`config.mk`:
```
export PLATFORM = asap7
export DESIGN_NAME = fetch_sequencer_flat
export DESIGN_NICKNAME = d
export VERILOG_FILES = /design/src/rtl/fetch_pkg.sv /design/src/rtl/fetch_sequencer_if.sv /design/src/rtl/opcode_assembler.sv /design/src/rtl/fetch_sequencer.sv /design/src/flat_wrapper.sv
export SDC_FILE = /design/constraint.sdc
export NUM_CORES = 1
export LEC_CHECK = 0
export ABC_AREA = 1
export BUFFER_PORTS_ARGS = -buffer_cell BUFx4_ASAP7_75t_R
export CAP_MARGIN = 20
export CELL_PAD_IN_SITES_DETAIL_PLACEMENT = 0
export CELL_PAD_IN_SITES_GLOBAL_PLACEMENT = 1
export CORE_MARGIN = 2
export CORE_UTILIZATION = 36
export CORNER = BC
export DETAILED_ROUTE_END_ITERATION = 12
export GPL_TIMING_DRIVEN = 0
export PLACE_DENSITY = 0.75
export SLEW_MARGIN = 25
export SYNTH_ARGS = -nofsm -noshare
export SYNTH_HDL_FRONTEND = slang
export SYNTH_HIERARCHICAL = 1
export SYNTH_MINIMUM_KEEP_SIZE = 0
export SYNTH_SLANG_ARGS = --single-unit
```
`constraint.sdc`:
```
# times in ps, capacitances in fF
create_clock -name clk -period 199 [get_ports clk]
set_input_delay 29.85 -clock clk [delete_from_list [all_inputs] [get_ports clk]]
set_output_delay 29.85 -clock clk [all_outputs]
set_load 0.5 [all_outputs]
```
`src/rtl/fetch_pkg.sv`:
```
// rtl/fetch_pkg.sv - shared types, length codes and length decode for the fetch sequencer
package fetch_pkg;

  typedef enum logic [2:0] {
    FETCH_A,
    FETCH_B,
    FETCH_C,
    HOLD,
    FAULT
  } state_t;

  localparam logic [1:0] LEN_1   = 2'b00;
  localparam logic [1:0] LEN_2   = 2'b01;
  localparam logic [1:0] LEN_3   = 2'b10;
  localparam logic [1:0] LEN_ILL = 2'b11;

  // The illegal code decodes as 3 bytes; the trap build intercepts it before this matters.
  function automatic logic [1:0] len_bytes(input logic [1:0] code);
    case (code)
      LEN_1:   return 2'd1;
      LEN_2:   return 2'd2;
      default: return 2'd3;
    endcase
  endfunction

endpackage

```
`src/rtl/fetch_sequencer_if.sv`:
```
// rtl/fetch_sequencer_if.sv - program-memory read port and decoder opcode handshake
interface fetch_sequencer_if #(
  parameter int ADDR_W = 8
);
  logic              mem_req;
  logic [ADDR_W-1:0] mem_addr;
  logic              mem_rdy;
  logic [7:0]        mem_data;
  logic              op_valid;
  logic [23:0]       opcode;
  logic [1:0]        op_len;
  logic [ADDR_W-1:0] op_pc;
  logic              op_ack;

  modport master (
    output mem_req, mem_addr, op_valid, opcode, op_len, op_pc,
    input  mem_rdy, mem_data, op_ack
  );

  modport slave (
    input  mem_req, mem_addr, op_valid, opcode, op_len, op_pc,
    output mem_rdy, mem_data, op_ack
  );
endinterface

```
`src/rtl/opcode_assembler.sv`:
```
// rtl/opcode_assembler.sv - three-byte opcode latch with per-byte load, tail clear and hold
module opcode_assembler (
  input  logic        clk,
  input  logic        rst,
  input  logic        clear,
  input  logic [2:0]  load,
  input  logic [7:0]  data,
  output logic [23:0] opcode
);
  logic [7:0] byte_a;
  logic [7:0] byte_b;
  logic [7:0] byte_c;

  always_ff @(posedge clk) begin
    if (rst) begin
      byte_a <= 8'h00;
      byte_b <= 8'h00;
      byte_c <= 8'h00;
    end else begin
      if (load[0]) byte_a <= data;
      if (clear) begin
        byte_b <= 8'h00;
        byte_c <= 8'h00;
      end
      if (load[1]) byte_b <= data;
      if (load[2]) byte_c <= data;
    end
  end

  assign opcode = {byte_a, byte_b, byte_c};
endmodule

```
`src/rtl/fetch_sequencer.sv`:
```
// rtl/fetch_sequencer.sv - PC walk, byte fetch FSM and opcode hand-off to the decoder
// FETCH_ILLEGAL_TRAP_EN: length code 11 traps into a sticky FAULT state instead of decoding as 3 bytes.
module fetch_sequencer
  import fetch_pkg::*;
#(
  parameter int                ADDR_W   = 8,
  parameter logic [ADDR_W-1:0] RESET_PC = '0
) (
  input  logic                 clk,
  input  logic                 rst,
  fetch_sequencer_if.master    bus,
  input  logic                 jmp_en,
  input  logic [ADDR_W-1:0]    jmp_addr,
  input  logic                 halt,
  output logic                 fault
);
  state_t            state;
  state_t            state_nxt;
  logic [ADDR_W-1:0] pc;
  logic [ADDR_W-1:0] op_pc;
  logic [1:0]        op_len;
  logic [2:0]        load;
  logic              clear;
  logic              take;
  logic              illegal;

  assign take = bus.mem_req && bus.mem_rdy;

`ifdef FETCH_ILLEGAL_TRAP_EN
  assign illegal = (bus.mem_data[7:6] == LEN_ILL);
  assign fault   = (state == FAULT);
`else
  assign illegal = 1'b0;
  assign fault   = 1'b0;
`endif

  // Request depends only on registered state plus halt/rst, never on mem_rdy.
  assign bus.mem_req  = !rst && ((state == FETCH_A && !halt) || state == FETCH_B || state == FETCH_C);
  assign bus.mem_addr = pc;
  assign bus.op_valid = (state == HOLD);
  assign bus.op_pc    = op_pc;
  assign bus.op_len   = op_len;

  always_comb begin
    state_nxt = state;
    load      = 3'b000;
    clear     = 1'b0;
    if (jmp_en) begin
      state_nxt = FETCH_A;
    end else begin
      case (state)
        FETCH_A: if (take) begin
          load  = 3'b001;
          clear = 1'b1;
          if (illegal)                                 state_nxt = FAULT;
          else if (len_bytes(bus.mem_data[7:6]) == 2'd1) state_nxt = HOLD;
          else                                         state_nxt = FETCH_B;
        end
        FETCH_B: if (take) begin
          load      = 3'b010;
          state_nxt = (op_len == 2'd2) ? HOLD : FETCH_C;
        end
        FETCH_C: if (take) begin
          load      = 3'b100;
          state_nxt = HOLD;
        end
        HOLD: if (bus.op_ack) state_nxt = FETCH_A;
`ifdef FETCH_ILLEGAL_TRAP_EN
        FAULT: state_nxt = FAULT;
`endif
        default: state_nxt = FETCH_A;
      endcase
    end
  end

  always_ff @(posedge clk) begin
    if (rst) begin
      state  <= FETCH_A;
      pc     <= RESET_PC;
      op_pc  <= RESET_PC;
      op_len <= 2'd0;
    end else begin
      state <= state_nxt;
      if (jmp_en)     pc <= jmp_addr;
      else if (|load) pc <= pc + ADDR_W'(1);
      if (load[0]) begin
        op_pc  <= pc;
        op_len <= len_bytes(bus.mem_data[7:6]);
      end
    end
  end

  opcode_assembler u_asm (
    .clk    (clk),
    .rst    (rst),
    .clear  (clear),
    .load   (load),
    .data   (bus.mem_data),
    .opcode (bus.opcode)
  );
endmodule

```
`src/flat_wrapper.sv`:
```
// flat-port wrapper written by rule: the top's interface ports become plain ports
module fetch_sequencer_flat import fetch_pkg::*;
#(
  parameter int                ADDR_W   = 8,
  parameter logic [ADDR_W-1:0] RESET_PC = '0
)
  (clk, rst, jmp_en, jmp_addr, halt, fault, bus_mem_req, bus_mem_addr, bus_op_valid, bus_opcode, bus_op_len, bus_op_pc, bus_mem_rdy, bus_mem_data, bus_op_ack);
  fetch_sequencer_if #(.ADDR_W(ADDR_W)) bus_i ();
  input  logic clk;
  input  logic rst;
  input  logic jmp_en;
  input  logic [ADDR_W-1:0] jmp_addr;
  input  logic halt;
  output logic fault;
  output wire logic [$bits(bus_i.mem_req)-1:0] bus_mem_req;
  output wire logic [$bits(bus_i.mem_addr)-1:0] bus_mem_addr;
  output wire logic [$bits(bus_i.op_valid)-1:0] bus_op_valid;
  output wire logic [$bits(bus_i.opcode)-1:0] bus_opcode;
  output wire logic [$bits(bus_i.op_len)-1:0] bus_op_len;
  output wire logic [$bits(bus_i.op_pc)-1:0] bus_op_pc;
  input wire logic [$bits(bus_i.mem_rdy)-1:0] bus_mem_rdy;
  input wire logic [$bits(bus_i.mem_data)-1:0] bus_mem_data;
  input wire logic [$bits(bus_i.op_ack)-1:0] bus_op_ack;
  assign bus_mem_req = bus_i.mem_req;
  assign bus_mem_addr = bus_i.mem_addr;
  assign bus_op_valid = bus_i.op_valid;
  assign bus_opcode = bus_i.opcode;
  assign bus_op_len = bus_i.op_len;
  assign bus_op_pc = bus_i.op_pc;
  assign bus_i.mem_rdy = bus_mem_rdy;
  assign bus_i.mem_data = bus_mem_data;
  assign bus_i.op_ack = bus_op_ack;
  fetch_sequencer #(.ADDR_W(ADDR_W), .RESET_PC(RESET_PC)) u_core (.clk(clk), .rst(rst), .bus(bus_i), .jmp_en(jmp_en), .jmp_addr(jmp_addr), .halt(halt), .fault(fault));
endmodule
```
==> results of run 1 <==
synth_stat cells (4+ instances only):
cell	count	area [sq um]
AND2x2_ASAP7_75t_R	8	0.700
NOR2x1_ASAP7_75t_R	23	2.01
BUFx3_ASAP7_75t_R	5	0.437
INVx1_ASAP7_75t_R	49	2.14
BUFx2_ASAP7_75t_R	4	0.292
AOI21x1_ASAP7_75t_R	49	5.72
AND3x1_ASAP7_75t_R	4	0.350
DFFHQNx1_ASAP7_75t_R	44	12.8
NOR2x2_ASAP7_75t_R	6	0.875
OAI21x1_ASAP7_75t_R	14	1.63
AO21x1_ASAP7_75t_R	7	0.612
XOR2x2_ASAP7_75t_R	4	0.642
NAND2x1_ASAP7_75t_R	42	3.67
NAND3x1_ASAP7_75t_R	13	2.08
area by class of cell:
cell class / count / area [sq um] / area share (%)
plain buffers: 12 / 1.40 / 2.92
clock buffers: 7 / 0.671 / 1.40
clock inverters: 1 / 0.0729 / 0.152
inverters: 52 / 2.41 / 5.02
multi-input cells: 179 / 20.0 / 41.8
flip-flops and latches: 44 / 12.8 / 26.8
well taps: 72 / 2.10 / 4.38
tie cells: 1 / 0.0437 / 0.0913
repair buffers: 83 / 8.35 / 17.4
how the worst max path moves through the flow:
stage,slack (ps),endpoint,start
6_report,6,u_core/u_asm/byte_c[5],u_core/state[1]
3_5_place_dp,-35,u_core/u_asm/byte_b[6],rst
4_1_cts,-3,u_core/u_asm/byte_c[4],u_core/state[1]
3_3_place_gp,-35,u_core/u_asm/byte_b[3],rst
5_1_grt,-4,u_core/u_asm/byte_c[5],u_core/state[1]
2_1_floorplan,-10,u_core/u_asm/byte_a[1],u_core/state[0]
per-layer routing:
metal  track usage (%)  vias up  share of wire (%)
M7                   0        -                  0
M6                   0        0                  0
M5                1.39        0                3.7
M4                2.38       35                8.3
M3                8.92      104                 44
M2                11.0     1304                 44
M1                   -     1070                  -
power by group through the flow:
stage	Clock [W]	Combinational, W	Sequential (W)
floorplan	0	0.0000747	0.000359
global placement	0	0.000116	0.000359
detailed placement	0	0.000116	0.000360
CTS	0.000195	0.000120	0.000346
global route	0.000202	0.000127	0.000347
finish	0.000190	0.000121	0.000346
tightest hold or removal path: cells and delay by family:
kind,cells,cell delay [ps]
buf+inv,1,17
simple gates,2,16
state kept, by name (all words and copies together) (netlist names):
| name | count |
|---|---|
| u_core/state | 2 |
| u_core/bus.mem_addr | 8 |
| u_core/bus.op_pc | 8 |
| u_core/u_asm/byte_b | 8 |
| u_core/u_asm/byte_c | 8 |
| u_core/u_asm/byte_a | 8 |
| u_core/bus.op_len | 2 |
per-stage QoR:
| step | setup TNS, ps | utilization (%) | instance area, sq um |
|---|---|---|---|
| 2_1_floorplan | -184 | - | 37.0 |
| 3_3_place_gp | -694 | 46.8 | 45.7 |
| 3_5_place_dp | -708 | 46.8 | 45.7 |
| 4_1_cts | -21.7 | 49.0 | 47.8 |
| 5_1_grt | -14.7 | 49.1 | 47.9 |
| 6_report | 0 | 49.1 | 47.9 |
cell families after synthesis:
group                     count (synthesis)
and+or+nand+nor                         100
AOI/OAI and AO/OA                        75
buffers and inverters                    69
DFF                                      44
xor gates and xnor gates                  4
other                                     1
timing repair:
action / in CTS / in global routing
pin swaps: 6 / 19
resized for setup: 10 / 5
setup endpoints to repair: 24 / 24
setup buffers: 12 / 6
endpoints found under the hold margin: 0 / 0
==> results, run 1 <==
- By area, the combinational part of the netlist is dominated by simple AND/OR/NAND/NOR gates.
- The clock network accounts for 28.9% of the total power.
- The filler cell count in the final layout is 528.
- The tool flagged a number of max-cap violations equal to 0.
- The peak per-stage delay on the critical path is 43 ps.
- Entering global routing, the biggest net connects 17 pins.
- Compared with the post-synthesis result, the final layout area differs by 30.3%.
- Leaving out fill and tap cells, the most frequent cells in the layout are BUFx4_ASAP7_75t_R, AOI21x1_ASAP7_75t_R, INVx1_ASAP7_75t_R.
- Among all stages on the critical path, the largest delay is contributed by DFFHQNx1_ASAP7_75t_R.
- The synthesized netlist occupies a cell area of 36.8 sq um.
- The startpoint identified for the worst hold timing path is bus_mem_data[4].
- Summing the areas of all xor and xnor instances in the mapped netlist gives 1.74% of the synthesized area.
- The internal portion of the total power is 0.000475 W.
- The net count reported at finish is 400.
- Power comes to 0.000658 W.
- The switching share of total power is 27.8%.
- The standard cell core area is 97.6 sq um.
- The die covers 199 sq um.
- The minimum setup slack after placement is -35.2 ps.
- For the worst flop-to-flop path, the logic depth is 10.
- The via count of the routed design is 2,513.
- Counting every instance in the synthesized netlist gives 293.
- The average vias per placed instance is 5.57.
- TritonCTS built the clock tree.
- The warning count from the yosys run is 34.
- The M2 wire length is 340 um.
- Detailed routing placed a total of 345 um of wire on M3.
- The launch point of the worst reg-to-reg path is u_core/state[1].
- The final hold violation count is 0.
- The count of nets left with antenna violations once routing finished came out at 0.
- Setup violations remaining at the end of the flow were counted as 0.
- After layout, the worst path uses 97.0% of the clock period.
- The run finished with clean final reports.
- The horizontal die dimension is 14.1 um.
- Setup repair after global routing could not meet its margin everywhere.
- The endpoint identified for the worst register-to-register timing path is u_core/u_asm/byte_c[5].
- In this run the power spent charging and discharging nets is 0.000183 W.
- The floorplan row count is 36.
- The worst max-slew margin expressed relative to the limit is 78.6%.
- After synthesis, the netlist uses 26 different library cells.
- The worst hold-check slack is 9.33 ps.
- The worst setup path is launched from a flip-flop.
- The area fraction in and, or, nand and nor cells after synthesis is 27.9%.
- Once layout is complete, the cells apart from fillers number 451.
- The cell at the root of the clock tree is BUFx2_ASAP7_75t_R.
- The final RePlAce weighted congestion is 0.528.
- In this run the number of H-tree levels came out at 2.
- The ratio of total power to cell area is 13,700 nW/um^2.
- Sequential cells account for 52.6% of the total power.
- Counting flops with an async set or reset pin after synthesis yields a share of 0%.
- The placed wire-length estimate after detailed placement is 623 um.
- The number of buffers inserted for hold repair after clock tree synthesis is 0.
- The path with the worst hold slack has its endpoint at u_core/u_asm/byte_a[4].
- The instance count after placement with tap cells included is 430.
- The sequential-to-total area share from yosys stat is 34.9%.
- The fraction of final layout cells sized beyond drive strength 1 is 36.1%.
- The initial utilization of the core area, before any placement, comes to 37.7%.
- The type of element capturing the critical path is a flip-flop.
- Summed over all nets, wire length on M4 after detailed routing comes to 65 um.
- The top flip-flop cell by instance count after synthesis is DFFHQNx1_ASAP7_75t_R.
- The achievable frequency is 5.18 GHz.
- Global routing used 4.84% of the available tracks.
- The count of port buffers added during placement is 65.
- The synthesized design contains 44 register bits.
- The maximum fanout along the worst path is 8.
- No sink is reached through more buffers than the 2 on the longest clock path.
- The combinational group share of total power is 18.4%.
- After clock tree synthesis, the clock-pin slew on the worst setup and hold paths is 30 ps.
- The worst path in the final design needs a cycle of 193 ps, including I/O delays and setup.
- The min-delay analysis places its worst path in the category in2reg.
- The total length of routed wires is 781 um.
- During I/O placement, the number of pins put on the boundary was 67.
- The analysis attributes to cell leakage a power of 32.2 nW.
- After detailed routing, the average wire length per cell comes to 1.73 um.
- The pre-antenna-repair detailed-routing pass consisted of 4 iterations.
- In this design, the critical path's most frequently occurring cell is BUFx6f_ASAP7_75t_R.
- The clock skew after layout is 3.59 ps.
- The height of the die is 14.1 um.
- The number of antenna diodes in the final layout is 0.
- The worst setup path is of the reg2reg kind.
- The most common cell after layout, fill and taps aside is BUFx4_ASAP7_75t_R.
- Of the total synthesized cell area, the portion taken by full adders, half adders and majority gates is 0%.
- For this design, the sink count on the clock tree is 44.
- TritonCTS created 5 clock buffers.
- The total congestion overflow after global routing is 0.
- The synthesized net count is 315.
- The peak supply drop is 3880 uV.
- Each instance of the synthesized netlist takes up on average 0.125 sq um.
- At the pin with the least slew margin, the transition time is 68.3 ps.
- The worst hold path depth is 3.
- The max-slew violation count is 0.
- Summing the areas of all compound-gate instances in the mapped netlist gives 23.2% of the synthesized area.
- Traced cell by cell, the critical path runs through BUFx6f, BUFx6f, NAND3x2, NAND2x2, NOR3x1, BUFx6f, AND3x4, NOR2x2, NAND2x1, AOI21x1.
- The arrival time of the worst setup path is 224 ps.
- Once routing completed, OpenROAD measured the worst setup slack at 5.89 ps.
- The via count of the first global-routing pass is 2,456.
- The detailed router's first-iteration violation count is 50.
- The number of buffers and inverters on the critical path is 3.
- The first-pass GRT wire length is 1240 um.
- For the worst-skew pair, the clock arrives at the later sink with an insertion delay of 41 ps.
- At the worst endpoint, the required time is 230 ps.
- In this design, the largest share of critical-path delay is due to simple AND/OR/NAND/NOR gates.
- The worst setup slack for register-to-register paths is 6 ps.
- For this run, design rule violations remaining after detail routing come to 0.
- Counting buffers and inverters, the worst setup path is 10 cells deep.
Power figures use the tool's default switching activity.
==> run 2: changes to the inputs <==
CELL_PAD_IN_SITES_DETAIL_PLACEMENT = default   (was 0)
CELL_PAD_IN_SITES_GLOBAL_PLACEMENT = default   (was 1)
GPL_ROUTABILITY_DRIVEN = 0   (was default)
PLACE_DENSITY = 0.62   (was 0.75)
SLEW_MARGIN = default   (was 25)
==> run 2 against run 1 <==
- largest cell class unchanged
- worst hold slack got worse by 0.40 ps
- register-to-register slack improved by 2 ps
- sequential share of layout area hardly changed
- global-route usage about the same
- clock skew down 0.29 ps
==> results, run 2 (synthesized netlist as in run 1, its figures left out) <==
- The number of inserted diodes is 0 (unchanged).
- The clock-pin transition on the worst setup and hold timing paths is 32 ps (+2 ps).
- The achievable frequency is 5.22 GHz (+0.84%).
- The transition at the pin with the smallest max-transition slack is 68.6 ps (+0.316 ps).
- The detailed router's first-iteration violation count is 77 (+54%).
- The height of the die was 14.1 um (unchanged).
- The peak supply drop was 4260 uV (+9.6%).
- The switching share of total power was 27.9% (+0.092 points).
- The run finished with clean final reports.
- The share of power burned in the clock network is 28.9% (about the same).
- The final cell count without fillers was 448 (-0.67%).
- The final hold violation count is 0 (unchanged).
- The area overhead of the layout relative to synthesis is 30.1% (about the same).
- The cell-internal power is 0.000474 W (-0.18%).
- The clock skew after layout was 3.30 ps (-0.292 ps).
- The max-slew violation count is 0 (unchanged).
- The amount of wire on M3 after detailed routing is 347 um (+0.58%).
- The average detailed-routed wire length per instance is 1.75 um (+0.80%).
- The minimum period implied by the final worst setup slack came to 191 ps (-1.61 ps).
- The data required time at the worst endpoint is 230 ps (about the same).
- The horizontal die dimension is 14.1 um (unchanged).
- The total congestion overflow after global routing is 0 (unchanged).
- The number of max-capacitance violations reported came to 0 (unchanged).
- The average vias per placed instance came to 5.66 (+1.5%).
- The total clock sinks came to 44 (unchanged).
- The worst hold path endpoint is u_core/u_asm/byte_c[4].
- The clock network latency to the later pin of the worst-skew pair is 40 ps (about the same).
- The instance count after placement with tap cells included is 430 (unchanged).
- The combinational group share of total power came to 18.4% (about the same).
- The first-pass GRT wire length is 1230 um (-0.89%).
- The ratio of total power to cell area is 13,700 nW/um^2 (about the same).
- The maximum count of clock buffers along a single path is 2 (unchanged).
- The filler cell count in the final layout is 539 (+2.1%).
- The worst max-slew margin expressed relative to the limit is 78.5% (-0.099 points).
- The worst hold path depth is 3 (unchanged).
- The net switching power of the design is 0.000183 W (+0.28%).
- In this run the worst hold path is classified as in2reg.
- The maximum fanout along the worst path came to 12 (+4).
- The via count of the first global-routing pass came to 2,426 (-1.2%).
- The M2 wire length was 329 um (-3.2%).
- The cell at the root of the clock tree is BUFx2_ASAP7_75t_R.
- The worst hold path begins at bus_mem_data[4].
- The arrival time of the worst setup path is 223 ps (about the same).
- The routed length on M4 came to 70 um (+7.7%).
- The global-route total usage across every layer came to 4.81% (-0.038 points).
- The worst setup path is launched from a flip-flop.
- The total area of sequential cells is 12.8 sq um (unchanged).
- The area of the die is 199 sq um (unchanged).
- In this run the critical register-to-register path is captured at u_core/u_asm/byte_b[2].
- The clock tree from TritonCTS is done.
- The final antenna-violating net count is 0 (unchanged).
- The library cell used most frequently in the layout, excluding fill and tap cells, is BUFx4_ASAP7_75t_R.
- The final cycle utilization of the critical path is 96.2% (-0.81 points).
- The worst register-to-register path begins at u_core/state[0].
- STA classifies the critical path endpoint as a flip-flop.
- The final worst setup slack was 7.50 ps (+1.61 ps).
- The top cell types in the final layout, fill and taps aside, are BUFx4_ASAP7_75t_R, AOI21x1_ASAP7_75t_R, INVx1_ASAP7_75t_R.
- The total length of routed wires came to 782 um (+0.13%).
- The sequential fraction of design power is 52.7% (about the same).
- The reported leakage power is 32.1 nW (-0.29%).
- The pin count of the biggest net entering global routing is 17 (unchanged).
- The area of the multi-input gates was 20.1 sq um (+0.66%).
- The via count of the routed design is 2,534 (+0.84%).
- The count of port buffers added during placement came to 65 (unchanged).
- The clock buffer count from CTS is 5 (unchanged).
- The starting utilization of the core area is 37.7% (unchanged).
- The minimum setup slack after placement came to -34.9 ps (+0.272 ps).
- The final-report setup violation count is 0 (unchanged).
- The count of TritonRoute iterations in the first routing pass is 2 (-2).
- The standard cell core area is 97.6 sq um (unchanged).
- The worst reg2reg path depth is 7 (-3).
- The net count reported at finish was 397 (-0.75%).
- The DRC violation count after routing is 0 (unchanged).
- The fraction of final layout cells sized beyond drive strength 1 is 35.9% (-0.24 points).
- The floorplan row count is 36 (unchanged).
- The H-tree level count is 2 (unchanged).
- The placed wire-length estimate after detailed placement is 614 um (-1.5%).
- The worst setup path is of the reg2reg kind.
- The I/O pin count was 67 (unchanged).
- The worst setup slack for register-to-register paths is 8 ps (+2 ps).
-- run 2: timing repair --
action / 4_1_cts / 5_1_grt
hold buffers: 0 / 0
endpoints found under the setup margin: 24 / 24
cloned: 0 / 1
resized for setup: 10 / 8
setup buffers: 11 / 4
endpoints found under the hold margin: 0 / 0
pin swaps: 18 / 20
-- run 2: worst max-delay path, stage by stage, from the launching register on --
cell,delay [ps]
DFFHQNx1_ASAP7_75t_R,41
BUFx6f_ASAP7_75t_R,19
NAND2x2_ASAP7_75t_R,14
BUFx3_ASAP7_75t_R,28
NOR2x2_ASAP7_75t_R,27
NOR2x2_ASAP7_75t_R,25
NAND2x1_ASAP7_75t_R,11
AOI21x1_ASAP7_75t_R,10
-- run 2: power groups by stage --
stage | logic (W) | registers (W) | clock network [W]
final | 0.000121 | 0.000346 | 0.000190
after global routing | 0.000127 | 0.000347 | 0.000203
after detailed placement | 0.000116 | 0.000360 | 0
after CTS | 0.000119 | 0.000346 | 0.000194
after floorplan | 0.0000747 | 0.000359 | 0
after global placement | 0.000116 | 0.000359 | 0
-- run 2: how the worst max path moves through the flow --
stage	startpoint	to	slack [ps]	cells past startpoint
after detailed placement	rst	u_core/u_asm/byte_b[1]	-35	11
after floorplan	u_core/state[0]	u_core/u_asm/byte_a[1]	-10	11
after global placement	rst	u_core/u_asm/byte_b[5]	-34	11
after global routing	u_core/state[0]	u_core/u_asm/byte_b[6]	-0.02	9
after CTS	u_core/state[1]	u_core/u_asm/byte_b[1]	-2	11
final	u_core/state[0]	u_core/u_asm/byte_b[2]	8	7
-- run 2: metrics by stage --
| step | power [W] | setup TNS [ps] | util [%] | instance area [sq um] | hold slack (ps) |
|---|---|---|---|---|---|
| 2_1_floorplan | 0.000434 | -184 | - | 37.0 | 34.3 |
| 3_3_place_gp | 0.000475 | -680 | 46.8 | 45.7 | 43.5 |
| 3_5_place_dp | 0.000475 | -687 | 46.8 | 45.7 | 43.6 |
| 4_1_cts | 0.000659 | -16.1 | 48.9 | 47.7 | 7.63 |
| 5_1_grt | 0.000677 | -0.0240 | 49.0 | 47.9 | 5.60 |
| 6_report | 0.000657 | 0 | 49.0 | 47.9 | 8.93 |
-- run 2: cell type report --
cell class | count | area share, %
timing repair inverter | 1 | 0.152
sequential | 44 | 26.8
tie | 1 | 0.0914
tap | 72 | 4.39
multi-input combinational | 179 | 42.1
timing repair buffer | 80 | 17.2
inverter | 52 | 5.06
clock buffer | 7 | 1.40
clock inverter | 1 | 0.152
buffer | 11 | 2.62
-- run 2: per-layer routing --
metal,GRT usage (%),vias up,part of all wire [%]
M1,-,1064,-
M6,0,0,0
M4,2.22,35,9.0
M3,8.81,104,44
M7,0,-,0
M5,1.64,0,4.3
M2,10.9,1331,42
==> run 3: changes to the inputs <==
PLACE_DENSITY = 0.59   (was 0.62)
clock period = 200 ps   (was 199 ps; I/O delays follow)
==> run 3 against run 2 <==
- cell area shrank 0.64%
- worst setup slack gained 1.2 ps
- global-route usage grew 0.072 points
- sequential power is essentially flat
- clock power is essentially flat
- non-clock buffer count grew 1
- total power shrank 0.63%
- critical path type unchanged
==> results, run 3 (synthesized netlist as in run 1, its figures left out) <==
- The flow ran to the end, and the final reports show no timing, DRC or antenna violations.
- The arrival time of the worst setup path came to 222 ps (about the same).
- The worst reg2reg path depth is 9 (+2).
- The final cell count without fillers is 449 (+0.22%).
- In this design, the critical path's most frequently occurring cell is BUFx6f_ASAP7_75t_R.
- The most common cell after layout, fill and taps aside is BUFx4_ASAP7_75t_R.
- The via count of the first global-routing pass is 2,468 (+1.7%).
- The launch point of the worst reg-to-reg path is u_core/state[1].
- The placed cell area is 45.7 sq um (unchanged).
- The ratio of total power to cell area is 13,700 nW/um^2 (about the same).
- The H-tree level count was 2 (unchanged).
- The peak per-stage delay on the critical path came to 43 ps (+2 ps).
- The DRC violation count after routing is 0 (unchanged).
- The cell depth of the worst setup path is 9 (+2).
- The final-report setup violation count is 0 (unchanged).
- Clock tree synthesis selected as its root buffer the cell BUFx2_ASAP7_75t_R.
- The number of inserted diodes is 0 (unchanged).
- The total length of routed wires is 791 um (+1.2%).
- The clock network latency to the later pin of the worst-skew pair came to 40 ps (about the same).
- Walking the worst path, the cells encountered are BUFx6f, BUFx6f, NAND3x2, NAND2x2, NOR3x1, AND3x4, NOR2x2, NAND2x1, AOI21x1.
- The height of the die is 14.1 um (unchanged).
- The kind of cell with the highest combined delay along the critical path is simple AND/OR/NAND/NOR gates.
- The final antenna-violating net count is 0 (unchanged).
- The number of max-capacitance violations reported is 0 (unchanged).
- The worst hold-check slack is 8.54 ps (-0.390 ps).
- The type of element capturing the critical path is a flip-flop.
- The count of TritonRoute iterations in the first routing pass is 3 (+1).
- The final cycle utilization of the critical path is 95.6% (-0.58 points).
- The placed wire-length estimate after detailed placement is 628 um (+2.4%).
- The count of port buffers added during placement was 65 (unchanged).
- Setup repair after global routing left no endpoint under its margin.
- The type of the tightest min-delay check is in2reg.
- The final hold violation count is 0 (unchanged).
- The maximum count of clock buffers along a single path is 2 (unchanged).
- The critical path startpoint is u_core/state[1].
- The total buffers and inverters traversed by the critical path is 2 (unchanged).
- The worst register-to-register path ends at u_core/u_asm/byte_c[5].
- The average detailed-routed wire length per instance is 1.76 um (+0.93%).
- The starting utilization of the core area was 37.7% (unchanged).
- The standard cell core area was 97.6 sq um (unchanged).
- The via count of the routed design is 2,538 (+0.16%).
- The final instance area came to 47.5 sq um (-0.64%).
- In this run the most critical hold path is launched from bus_mem_data[5].
- The achievable frequency is 5.23 GHz (+0.11%).
- The minimum period implied by the final worst setup slack is 191 ps (-0.206 ps).
- The transition at the pin with the smallest max-transition slack is 70.0 ps (+1.31 ps).
- The detailed router's first-iteration violation count is 21 (-73%).
- The top cell types in the final layout, fill and taps aside, are BUFx4_ASAP7_75t_R, AOI21x1_ASAP7_75t_R, INVx1_ASAP7_75t_R.
- The clock-pin transition on the worst setup and hold timing paths is 31 ps (about the same).
- The maximum fanout along the worst path is 8 (-4).
- The max-slew violation count is 0 (unchanged).
- The I/O pin count is 67 (unchanged).
- The worst max-slew margin expressed relative to the limit is 78.1% (-0.41 points).
- The clock tree from TritonCTS is done.
- The average vias per placed instance came to 5.65 (about the same).
- The floorplan row count is 36 (unchanged).
- The fraction of final layout cells sized beyond drive strength 1 is 35.8% (-0.095 points).
- The net count reported at finish is 398 (+0.25%).
- The clock skew after layout is 3.19 ps (-0.109 ps).
- Relative to the synthesized area, the layout overhead comes to 29.3%.
- The total clock sinks is 44 (unchanged).
- The final total negative setup slack was 0 ps (unchanged).
- The clock buffer count from CTS was 5 (unchanged).
- Among all stages on the critical path, the largest delay is contributed by DFFHQNx1_ASAP7_75t_R.
- The type of the worst setup path is reg2reg.
- The data required time at the worst endpoint is 230 ps (about the same).
- STA classifies the critical path startpoint as a flip-flop.
- The horizontal die dimension is 14.1 um (unchanged).
- The worst setup slack for register-to-register paths is 9 ps (about the same).
- The reported leakage power is 31.8 nW (-1.1%).
- The filler cell count in the final layout is 568 (+5.4%).
- The area of the die is 199 sq um (unchanged).
- The first-pass GRT wire length is 1250 um (+1.3%).
- The peak supply drop was 5260 uV (+24%).
- The total congestion overflow after global routing was 0 (unchanged).
- The pin count of the biggest net entering global routing came to 17 (unchanged).
- The global-route total usage across every layer is 4.88% (+0.072 points).
- In this run the worst setup path terminates at u_core/u_asm/byte_c[5].
- The instance count after placement with tap cells included is 430 (unchanged).
-- run 3: cell type report --
cell class / instances / area [sq um] / area share (%)
Buffer: 11 / 1.25 / 2.64
Sequential cell: 44 / 12.8 / 27.0
Timing Repair inverter: 1 / 0.0729 / 0.153
Inverter: 52 / 2.41 / 5.06
Clock inverter: 1 / 0.0729 / 0.153
Tie cell: 1 / 0.0437 / 0.0920
Tap cell: 72 / 2.10 / 4.42
Timing Repair Buffer: 81 / 8.18 / 17.2
Multi-Input combinational cell: 179 / 19.9 / 41.9
Clock buffer: 7 / 0.671 / 1.41
-- run 3: repair_timing --
action / CTS / global route
resized for setup: 8 / 7
cloned: 0 / 1
hold buffers: 0 / 0
pin swaps: 7 / 16
setup buffers: 12 / 4
endpoints found under the setup margin: 24 / 24
-- run 3: how the worst min path moves through the flow --
stage | cells past startpoint | endpoint
final | 3 | u_core/u_asm/byte_a[5]
after detailed placement | 3 | u_core/bus.op_pc[7]
after global routing | 3 | u_core/u_asm/byte_a[5]
after global placement | 3 | u_core/bus.op_pc[7]
after floorplan | 2 | u_core/u_asm/byte_a[0]
after CTS | 3 | u_core/u_asm/byte_a[5]
-- run 3: power breakdown --
part | total [W] | internal, W | switching (W) | leakage (nW)
clock network | 0.000189 | 0.0000772 | 0.000112 | 0.538
registers | 0.000345 | 0.000339 | 0.00000541 | 7.23
logic | 0.000119 | 0.0000552 | 0.0000643 | 24.0
-- run 3: tightest hold or removal path, cell delays in order --
cell and delay, ps:
BUFx4_ASAP7_75t_R 18, NOR2x1_ASAP7_75t_R 8, NOR2x1_ASAP7_75t_R 8
-- run 3: metrics by stage --
step	setup slack (ps)	total power, W	utilization, %
floorplan	-8.74	0.000432	-
global placement	-33.5	0.000473	46.8
detailed placement	-35.0	0.000473	46.8
CTS	-4.82	0.000657	48.8
global route	0.799	0.000673	48.7
finish	8.71	0.000653	48.7
-- run 3: routing by layer --
metal  vias up  routed length, um  part of all wire [%]  track usage [%]
M1        1066                  -                     -                -
M2        1333                330                    42             10.7
M3          99                358                    45             9.36
M4          40                 63                   8.0             1.94
M5           0                 38                   4.8             1.82
M6           0                  0                     0                0
M7           -                  0                     0                0
